===== config.mk =====
export PLATFORM = ihp-sg13g2
export DESIGN_NAME = regfile_bypass_sb_flat
export DESIGN_NICKNAME = d
export VERILOG_FILES = /design/src/rtl/regfile_bypass_sb_if.sv /design/src/rtl/regfile_bypass_sb.sv /design/src/flat_wrapper.sv
export SDC_FILE = /design/constraint.sdc
export NUM_CORES = 2
export LEC_CHECK = 0
export ABC_AREA = 1
export BUFFER_PORTS_ARGS = -buffer_cell sg13g2_buf_2
export CAP_MARGIN = 10
export CORE_ASPECT_RATIO = 0.5
export CORE_MARGIN = 20
export CORE_UTILIZATION = 45
export DETAILED_ROUTE_END_ITERATION = 12
export PLACE_DENSITY = 0.71
export SETUP_SLACK_MARGIN = 0.02
export SYNTH_ARGS = -nofsm -noshare
export SYNTH_HDL_FRONTEND = slang
export SYNTH_SLANG_ARGS = --single-unit

===== constraint.sdc =====
create_clock -name clk -period 5.75 [get_ports clk]
set_input_delay 0.575 -clock clk [delete_from_list [all_inputs] [get_ports clk]]
set_output_delay 0.575 -clock clk [all_outputs]
set_load 0.1 [all_outputs]

===== src/rtl/regfile_bypass_sb_if.sv =====
// Bundle of read, write-back and issue signals for the bypassing register
// file with busy scoreboard. master = decode/writeback side, slave = regfile.
interface regfile_bypass_sb_if #(
    parameter int XLEN     = 32,
    parameter int NUM_REGS = 32
);
    localparam int AW = $clog2(NUM_REGS);

    // Read ports (combinational data and busy status)
    logic [AW-1:0]   rd_addr1;
    logic [AW-1:0]   rd_addr2;
    logic [XLEN-1:0] rd_data1;
    logic [XLEN-1:0] rd_data2;
    logic            rd_busy1;
    logic            rd_busy2;

    // Two writeback lanes
    logic            we0;
    logic [AW-1:0]   waddr0;
    logic [XLEN-1:0] wdata0;
    logic            we1;
    logic [AW-1:0]   waddr1;
    logic [XLEN-1:0] wdata1;

    // Issue / scoreboard
    logic            issue_valid;
    logic [AW-1:0]   issue_addr;
    logic            issue_stall;
    logic [AW:0]     busy_count;

    modport master (
        output rd_addr1, rd_addr2,
        input  rd_data1, rd_data2, rd_busy1, rd_busy2,
        output we0, waddr0, wdata0, we1, waddr1, wdata1,
        output issue_valid, issue_addr,
        input  issue_stall, busy_count
    );

    modport slave (
        input  rd_addr1, rd_addr2,
        output rd_data1, rd_data2, rd_busy1, rd_busy2,
        input  we0, waddr0, wdata0, we1, waddr1, wdata1,
        input  issue_valid, issue_addr,
        output issue_stall, busy_count
    );
endinterface


===== src/rtl/regfile_bypass_sb.sv =====
// Register file with two combinational read ports, two write lanes
// (lane 0 has priority), optional same-cycle write-to-read bypass and a
// per-register busy scoreboard used for RAW/WAW hazard detection.
module regfile_bypass_sb #(
    parameter int XLEN     = 32,
    parameter int NUM_REGS = 32,
    parameter int BYPASS   = 1,
    parameter int ZERO_REG = 1
) (
    input  logic                 clk,
    input  logic                 reset,
    regfile_bypass_sb_if.slave   bus
);
    localparam int AW = $clog2(NUM_REGS);

    logic [XLEN-1:0]     data_q [NUM_REGS];
    logic [XLEN-1:0]     data_d [NUM_REGS];
    logic [NUM_REGS-1:0] busy_q;
    logic [NUM_REGS-1:0] busy_d;
    logic [AW:0]         count_q;
    logic [AW:0]         count_d;

    logic wr0_eff;
    logic wr1_eff;
    logic issue_hit_wr;
    logic issue_stall;
    logic issue_acc;

    // Writes to x0 are not "effective" when it is hardwired; this keeps
    // bypass, busy-clear and storage logic free of special cases.
    assign wr0_eff = bus.we0 & ~((ZERO_REG != 0) && (bus.waddr0 == '0));
    assign wr1_eff = bus.we1 & ~((ZERO_REG != 0) && (bus.waddr1 == '0));

    // A write landing on the issue target this cycle clears its busy bit,
    // so the issue may proceed (WAW resolved by the retiring producer).
    assign issue_hit_wr = (wr0_eff && (bus.waddr0 == bus.issue_addr)) ||
                          (wr1_eff && (bus.waddr1 == bus.issue_addr));
    assign issue_stall  = bus.issue_valid & busy_q[bus.issue_addr] & ~issue_hit_wr;
    assign issue_acc    = bus.issue_valid & ~issue_stall &
                          ~((ZERO_REG != 0) && (bus.issue_addr == '0));

    // Per-register next state: lane 0 beats lane 1, issue beats clear.
    genvar gi;
    generate
        for (gi = 0; gi < NUM_REGS; gi++) begin : g_reg
            localparam logic [AW-1:0] IDX = AW'(gi);
            logic hit0;
            logic hit1;
            logic set;
            assign hit0       = wr0_eff && (bus.waddr0 == IDX);
            assign hit1       = wr1_eff && (bus.waddr1 == IDX);
            assign set        = issue_acc && (bus.issue_addr == IDX);
            assign data_d[gi] = hit0 ? bus.wdata0 : (hit1 ? bus.wdata1 : data_q[gi]);
            assign busy_d[gi] = set | (busy_q[gi] & ~(hit0 | hit1));
        end
    endgenerate

    // Busy count tracks the population of the next busy bitmap exactly.
    always_comb begin
        count_d = '0;
        for (int i = 0; i < NUM_REGS; i++) begin
            count_d = count_d + {{AW{1'b0}}, busy_d[i]};
        end
    end

    // State registers; reset overrides any same-cycle write or issue.
    always_ff @(posedge clk) begin
        if (reset) begin
            for (int i = 0; i < NUM_REGS; i++) begin
                data_q[i] <= '0;
            end
            busy_q  <= '0;
            count_q <= '0;
        end else begin
            data_q  <= data_d;
            busy_q  <= busy_d;
            count_q <= count_d;
        end
    end

    // Read ports share one implementation, indexed by port number.
    logic [AW-1:0]   rd_addr   [2];
    logic [XLEN-1:0] rd_data_p [2];
    logic            rd_busy_p [2];

    assign rd_addr[0] = bus.rd_addr1;
    assign rd_addr[1] = bus.rd_addr2;

    generate
        for (gi = 0; gi < 2; gi++) begin : g_rd
            // Stored value, overlaid with lane 1 then lane 0 forwarding.
            always_comb begin
                rd_data_p[gi] = data_q[rd_addr[gi]];
                rd_busy_p[gi] = busy_q[rd_addr[gi]];
                if (BYPASS != 0) begin
                    if (wr1_eff && (bus.waddr1 == rd_addr[gi])) begin
                        rd_data_p[gi] = bus.wdata1;
                        rd_busy_p[gi] = 1'b0;
                    end
                    if (wr0_eff && (bus.waddr0 == rd_addr[gi])) begin
                        rd_data_p[gi] = bus.wdata0;
                        rd_busy_p[gi] = 1'b0;
                    end
                end
                if ((ZERO_REG != 0) && (rd_addr[gi] == '0)) begin
                    rd_data_p[gi] = '0;
                    rd_busy_p[gi] = 1'b0;
                end
            end
        end
    endgenerate

    assign bus.rd_data1    = rd_data_p[0];
    assign bus.rd_data2    = rd_data_p[1];
    assign bus.rd_busy1    = rd_busy_p[0];
    assign bus.rd_busy2    = rd_busy_p[1];
    assign bus.issue_stall = issue_stall;
    assign bus.busy_count  = count_q;

endmodule

===== src/flat_wrapper.sv =====
// flat-port wrapper written by rule: the top's interface ports become plain ports
module regfile_bypass_sb_flat 
#(
    parameter int XLEN     = 32,
    parameter int NUM_REGS = 32,
    parameter int BYPASS   = 1,
    parameter int ZERO_REG = 1
)
  (clk, reset, bus_rd_addr1, bus_rd_addr2, bus_rd_data1, bus_rd_data2, bus_rd_busy1, bus_rd_busy2, bus_we0, bus_waddr0, bus_wdata0, bus_we1, bus_waddr1, bus_wdata1, bus_issue_valid, bus_issue_addr, bus_issue_stall, bus_busy_count);
  regfile_bypass_sb_if #(.XLEN(XLEN), .NUM_REGS(NUM_REGS)) bus_i ();
  input  logic clk;
  input  logic reset;
  input wire logic [$bits(bus_i.rd_addr1)-1:0] bus_rd_addr1;
  input wire logic [$bits(bus_i.rd_addr2)-1:0] bus_rd_addr2;
  output wire logic [$bits(bus_i.rd_data1)-1:0] bus_rd_data1;
  output wire logic [$bits(bus_i.rd_data2)-1:0] bus_rd_data2;
  output wire logic [$bits(bus_i.rd_busy1)-1:0] bus_rd_busy1;
  output wire logic [$bits(bus_i.rd_busy2)-1:0] bus_rd_busy2;
  input wire logic [$bits(bus_i.we0)-1:0] bus_we0;
  input wire logic [$bits(bus_i.waddr0)-1:0] bus_waddr0;
  input wire logic [$bits(bus_i.wdata0)-1:0] bus_wdata0;
  input wire logic [$bits(bus_i.we1)-1:0] bus_we1;
  input wire logic [$bits(bus_i.waddr1)-1:0] bus_waddr1;
  input wire logic [$bits(bus_i.wdata1)-1:0] bus_wdata1;
  input wire logic [$bits(bus_i.issue_valid)-1:0] bus_issue_valid;
  input wire logic [$bits(bus_i.issue_addr)-1:0] bus_issue_addr;
  output wire logic [$bits(bus_i.issue_stall)-1:0] bus_issue_stall;
  output wire logic [$bits(bus_i.busy_count)-1:0] bus_busy_count;
  assign bus_i.rd_addr1 = bus_rd_addr1;
  assign bus_i.rd_addr2 = bus_rd_addr2;
  assign bus_rd_data1 = bus_i.rd_data1;
  assign bus_rd_data2 = bus_i.rd_data2;
  assign bus_rd_busy1 = bus_i.rd_busy1;
  assign bus_rd_busy2 = bus_i.rd_busy2;
  assign bus_i.we0 = bus_we0;
  assign bus_i.waddr0 = bus_waddr0;
  assign bus_i.wdata0 = bus_wdata0;
  assign bus_i.we1 = bus_we1;
  assign bus_i.waddr1 = bus_waddr1;
  assign bus_i.wdata1 = bus_wdata1;
  assign bus_i.issue_valid = bus_issue_valid;
  assign bus_i.issue_addr = bus_issue_addr;
  assign bus_issue_stall = bus_i.issue_stall;
  assign bus_busy_count = bus_i.busy_count;
  regfile_bypass_sb #(.XLEN(XLEN), .NUM_REGS(NUM_REGS), .BYPASS(BYPASS), .ZERO_REG(ZERO_REG)) u_core (.clk(clk), .reset(reset), .bus(bus_i));
endmodule

=== Yosys cells after proc, flatten, opt, wreduce, memory -nomap -nowiden ===
Cells that the tools add are included.

* Output and inout port bits: 73
* Latch bits: 0
* Bits of input ports: 94
* Register bits after elaboration: 1,062
* ROM bits: 0
* Bits in writable memories: 0
* Logic and storage cells: 538
* Memories kept: 0

* Divide/modulo/power cells: 0
* Reduce and logical (&&, ||, !) cells: 140
* Multipliers: 0
* Shift-type cells: 0
* Magnitude comparators: 5
* Multiplexer cells: 88
* $add $sub $neg: 31
* Equality and inequality tests: 99
* Bitwise logic cells: 141

{| class="wikitable"
|+ Operators with widths
! kind !! count
|-
| 2-to-1 mux 32 bit || 74
|-
| binary-select mux 32 bit (select 5 bit) || 2
|-
| == test 5 bit, second input constant || 48
|-
| adder 6 x 1 -> 6 bit || 30
|-
| == test 5 x 4 -> 1 bit, second input constant || 24
|-
| logical AND 1 bit || 102
|-
| OR 1 bit || 64
|-
| nonzero test 2 bit || 32
|-
| == test 5 x 3 -> 1 bit, second input constant || 12
|-
| AND 1 bit || 38
|-
| inverter 1 bit || 37
|-
| == test 5 x 2 -> 1 bit, second input constant || 6
|-
| == test 5 bit || 6
|-
| logical NOT 5 bit || 5
|-
| less-than comparator 5 x 6 -> 1 bit, second input constant || 3
|-
| binary-select mux 1 bit (select 5 bit) || 3
|-
| == test 5 x 1 -> 1 bit, second input constant || 3
|-
| >= comparator 6 bit, second input constant || 2
|-
| inverter 5 -> 6 bit || 2
|-
| 2-to-1 mux 1 bit || 9
|-
| adder 1 x 1 -> 2 bit || 1
|-
| logical OR 1 bit || 1
|}

=== Depth between registers and ports, before layout ===
* Word-level depth: 43
* Depth in mapped cells: 48

=== Worst setup path before layout ===
No wires, ideal clock.

* Path type: input to register
* From: in bus_issue_addr[1]
* To: reg u_core.count_q[4], in the netlist u_core.bus.busy_count[4]
* Required time: 5.626 ns
* Arrival: 3.494 ns
* Setup slack: 2.131 ns
* Stages: 42
* Cell sequence: buf_8 > nand2_2 > buf_8 > inv_8 > nand2_1 > o21ai_1 > nor2_2 > nor2_2 > nor2_2 > nand3_1 > nand2_2 > nand2_2 > nor2_2 > buf_8 > a22oi_1 > buf_2 > xnor2_1 > xor2_1 > [6 not listed] > buf_8 > nand3_1 > nand3_1 > buf_8 > nand2_2 > nand2_1 > nand3_1 > buf_4 > nand2_2 > nand2_2 > nand2_2 > nor2_2 > a21oi_2 > o21ai_1 > nand2_2 > nand2_2 > nand2_2 > a21oi_2

* Longest elaborated chain between the ends: 41

{| class="wikitable"
|+ RTL lines
! item !! line !! text
|-
| start: declaration || flat_wrapper.sv:26 || <nowiki>input wire logic [$bits(bus_i.issue_addr)-1:0] bus_issue_addr;</nowiki>
|-
| branches (longest 40 deep; another with adder 6 x 1 -> 6 bit) || n/a ||
|-
| adder 6 x 1 -> 6 bit (*) || regfile_bypass_sb.sv:62 || <nowiki>count_d = count_d + {{AW{1'b0}}, busy_d[i]};</nowiki>
|-
| end signal: assignment || regfile_bypass_sb.sv:77 || <nowiki>count_q <= count_d;</nowiki>
|-
| end: declaration || regfile_bypass_sb.sv:20 || <nowiki>logic [AW:0] count_q;</nowiki>
|}

Mark *: on every way between the ends. The select of a mux whose other input is x is not followed.
A chain may end at the register's enable or synchronous reset.

=== Worst setup path in the final report ===
* From: in bus_waddr1[2]
* To: reg u_core.count_q[3], in the netlist u_core.bus.busy_count[3]

* Longest elaborated chain between the ends: 43

{| class="wikitable"
|+ RTL lines
! item !! line !! text
|-
| start: declaration || flat_wrapper.sv:23 || <nowiki>input wire logic [$bits(bus_i.waddr1)-1:0] bus_waddr1;</nowiki>
|-
| logical NOT 5 bit || regfile_bypass_sb.sv:32, regfile_bypass_sb.sv:51 ||
|-
| inverter 1 bit || regfile_bypass_sb.sv:32 || <nowiki>assign wr1_eff = bus.we1 & ~((ZERO_REG != 0) && (bus.waddr1 == '0));</nowiki>
|-
| AND 1 bit || regfile_bypass_sb.sv:32 ||
|-
| logical AND 1 bit || regfile_bypass_sb.sv:37 || <nowiki>(wr1_eff && (bus.waddr1 == bus.issue_addr));</nowiki>
|-
| logical OR 1 bit || regfile_bypass_sb.sv:36 || <nowiki>assign issue_hit_wr = (wr0_eff && (bus.waddr0 == bus.issue_addr)) ||</nowiki>
|-
| inverter 1 bit || regfile_bypass_sb.sv:38 || <nowiki>assign issue_stall = bus.issue_valid & busy_q[bus.issue_addr] & ~issue_hit_wr;</nowiki>
|-
| AND 1 bit || regfile_bypass_sb.sv:38 ||
|-
| inverter 1 bit || regfile_bypass_sb.sv:39 || <nowiki>assign issue_acc = bus.issue_valid & ~issue_stall &</nowiki>
|-
| AND 1 bit (2 in series) || regfile_bypass_sb.sv:39 ||
|-
| logical AND 1 bit || regfile_bypass_sb.sv:52 || <nowiki>assign set = issue_acc && (bus.issue_addr == IDX);</nowiki>
|-
| OR 1 bit || regfile_bypass_sb.sv:54 || <nowiki>assign busy_d[gi] = set | (busy_q[gi] & ~(hit0 | hit1));</nowiki>
|-
| adder 1 x 1 -> 2 bit || regfile_bypass_sb.sv:62 ||
|-
| adder 6 x 1 -> 6 bit (29 in series) || regfile_bypass_sb.sv:62 ||
|-
| adder 6 x 1 -> 6 bit (*) || regfile_bypass_sb.sv:62 ||
|}

Every way passes the cells marked *; elsewhere a longest branch is shown, timed or not.

==> impl_results.rst <==
.. list-table::
   :header-rows: 1

   * - Metric
     - Value
   * - Mean instance size in the synthesized netlist
     - 12.7 sq um
   * - Worst rel slew slack
     - 59.5%
   * - Fin area
     - 152000 sq um
   * - Area growth from synthesis to layout
     - 14.8%
   * - Worst hold slack after final layout
     - 309 ps
   * - Gate count after technology mapping
     - 10400
   * - Wire length per cell after detailed routing
     - around 42 um
   * - Clk root buf
     - sg13g2_buf_16
   * - Global-route Metal4 utilization
     - between 3 and 4%
   * - Overall routing resource usage
     - 18.4%
   * - Max clock buf depth
     - 4
   * - Number of flip-flops and latches in the synthesized netlist
     - 1029
   * - Most common library cells after synthesis
     - 2255 x sg13g2_a21oi_1, 1481 x sg13g2_o21ai_1, 1317 x sg13g2_buf_1, 1029 x sg13g2_dfrbpq_1, 881 x sg13g2_nand2_1
   * - CTS HTree Levels
     - 5
   * - Number of top-level design ports
     - 167
   * - DP HPWL
     - 405000 um
   * - Leading cell types by total area after synthesis
     - sg13g2_dfrbpq_1 38%, sg13g2_a21oi_1 15%, sg13g2_o21ai_1 10%
   * - GR Layer Usage Metal2
     - between 30% and 40%
   * - Arrival time at the worst endpoint
     - 4740 ps
   * - Fraction of post-synthesis cell area in the top cell type by area
     - 38.2%
   * - Maximum Capacitance Violations
     - 0
   * - Clock transition time at the flip-flop clock pins of the worst setup and hold paths
     - ~30 ps
   * - Number of rows in the core area
     - 100
   * - Number of failing setup endpoints in the final timing report
     - 0
   * - Count of antenna-violating nets left after detailed routing
     - 0
   * - RSZ-0062 raised after global routing
     - false
   * - Placed cell areas
     - 143000 sq um
   * - Synthesized cell area
     - 132000 sq um
   * - Non-filler cells, final
     - 12100
   * - Endpoint type of the worst setup path
     - flop
   * - Number of antenna violations at the first check in global routing
     - 15
   * - Final design utilization
     - between 50% and 60%
   * - Total power consumption of the routed design
     - 19.2 mW
   * - Final-report hold violation count
     - 0
   * - Worst Path Class, Setup
     - input pin to flop
   * - Post-cts resize count
     - 0
   * - Cell taking the most area after synthesis
     - sg13g2_dfrbpq_1
   * - Max-fanout violation count
     - 3
   * - Setup Skew
     - 6.14 ps
   * - Number of nets in the final layout
     - around 12000
   * - Port Buffers
     - 166
   * - Count of yosys warnings during synthesis
     - 1
   * - Number of global-route vias before repair
     - around 80000
   * - Crit share post-route
     - around three quarters
   * - Cell type of the slowest stage on the worst timing path
     - sg13g2_nor2_1
   * - Worst path most repeated cell
     - sg13g2_nand2_2
   * - Least-Margin Pin Slew
     - 1020 ps
   * - Overall die width
     - roughly 800 um
   * - Largest stage delay, worst path
     - 560 ps
   * - Residual DRC count
     - 0
   * - Highest clock rate
     - 226 MHz
   * - First-pass GRT wire length
     - 700000 um
   * - Post-CTS Setup Repair Bufs
     - 0
   * - Die Span Y
     - between 400 and 500 um
   * - Total number of vias
     - about 89000
   * - Req. time, crit path
     - 6070 ps
   * - Count of cell types in the netlist
     - 38
   * - Router iterations before antenna repair
     - 5
   * - Global routing usage on Metal3
     - 32.6%
   * - Clock tree sinks
     - 1029
   * - Initial core utilization
     - 45.6%
   * - Largest net degree at the start of global routing
     - 17
   * - Final setup TNS
     - 0 ps
   * - Cell count after placement
     - 11900
   * - GR Overflow Total
     - 0
   * - Dominant cell by count in the synthesized netlist
     - sg13g2_a21oi_1
   * - Minimum clock period after layout
     - 4420 ps
   * - Critical Path Start Type
     - input pin
   * - Violations in the final reports
     - fanout limit
   * - Gr busiest metal
     - Metal2
   * - Core box area
     - roughly 290000 sq um
   * - Sequential element share of the synthesized area
     - 38.2%
   * - Crit-path max FO
     - 7
   * - Worst setup slack before clock tree synthesis
     - 1090 ps
   * - Clock Latency Late Sink
     - 440 ps
   * - Final setup margin
     - 1330 ps
   * - Routability congestion estimate
     - 0.639
   * - Number of clock buffers inserted by TritonCTS
     - approximately 180
   * - Result of the run
     - finished with violations
   * - Well tap count
     - 0
   * - Ratio of cells with drive above 1 in the final layout
     - 3.72%
   * - Iteration-0 DRC Markers
     - approximately 10000
   * - Cell Pwr Density
     - 127 nW/um^2
   * - Final slew viol count
     - 0
   * - Final wirelength
     - 509000 um
   * - Leakage power summed over all cells
     - 9230 nW
   * - Via/cell ratio
     - 7.38
   * - Synth Flop Type
     - sg13g2_dfrbpq_1
   * - Worst hold path class
     - flop to flop
   * - Worst ir drop on vdd
     - about 8.5 mV
   * - CTS tree
     - built
   * - Die Outline Area
     - 341000 sq um
   * - Hold_buf cts
     - 0
[cells by family after synthesis]
| group | share of synthesized area, % |
|---|---|
| xor+xnor | 0.583 |
| flops | 38.2 |
| buf+inv | 10.9 |
| mux | 0.0275 |
| compound gates | 33.2 |
| other cells | 0.0110 |
| simple gates | 17.1 |
[layer usage]
layer   vias up  wire [um]
Metal2    41100     184000
Metal3     7761     243000
Metal1    39400          -
Metal4      886      65700
Metal5        -      15800
[worst paths after layout]
path                      startpoint                  endpoint  slack [ps]  cells after the start
setup / recovery       bus_waddr1[2]  u_core.bus.busy_count[3]        1330                     30
hold reg to reg   u_core.data_q[488]        u_core.data_q[488]         310                      2
setup reg to reg   u_core.busy_q[15]  u_core.bus.busy_count[3]        2130                     34
hold / removal    u_core.data_q[488]        u_core.data_q[488]         310                      2
[area by class of cell]
cell class | count | area, sq um
antenna | 18 | 98.0
clock buffer | 180 | 8140
fill | 17000 | 138000
inverter | 704 | 3890
multi-input combinational | 7270 | 67200
sequential | 1029 | 50400
tie | 1030 | 7480
timing repair buffer | 1846 | 14400
[worst max-delay path, delay by kind of cell]
kind / cells / cell delay (ps)
AND/OR/NAND/NOR: 17 / 2370
XOR/XNOR: 4 / 620
AO/OA/AOI/OAI: 3 / 570
buffers and inverters: 6 / 570
[layout by cell type (no fill, tap or decap), types with 84 or more instances in the layout]
master,count
sg13g2_dfrbpq_1,1029
sg13g2_inv_1,689
sg13g2_nor3_1,84
sg13g2_nand2b_1,143
sg13g2_buf_1,1660
sg13g2_o21ai_1,1481
sg13g2_a221oi_1,549
sg13g2_nor2_1,794
sg13g2_a21oi_1,2255
sg13g2_buf_16,197
sg13g2_a22oi_1,114
sg13g2_nand3_1,569
sg13g2_nor4_1,87
sg13g2_buf_2,165
sg13g2_nand2_1,881
sg13g2_tiehi,1029
[flip-flops by register name, indices dropped and copies added, names as in the netlist]
signal / flops
u_core.data_q: 992
u_core.busy_q: 31
u_core.bus.busy_count: 6
[power breakdown]
part           internal, mW  switching [mW]  total, mW
Sequential             9.89          0.0795       9.97
Combinational         0.555            1.66       2.22
Clock                  4.55            2.49       7.05
Total                  15.0            4.23       19.2
Power figures use the tool's default switching activity.
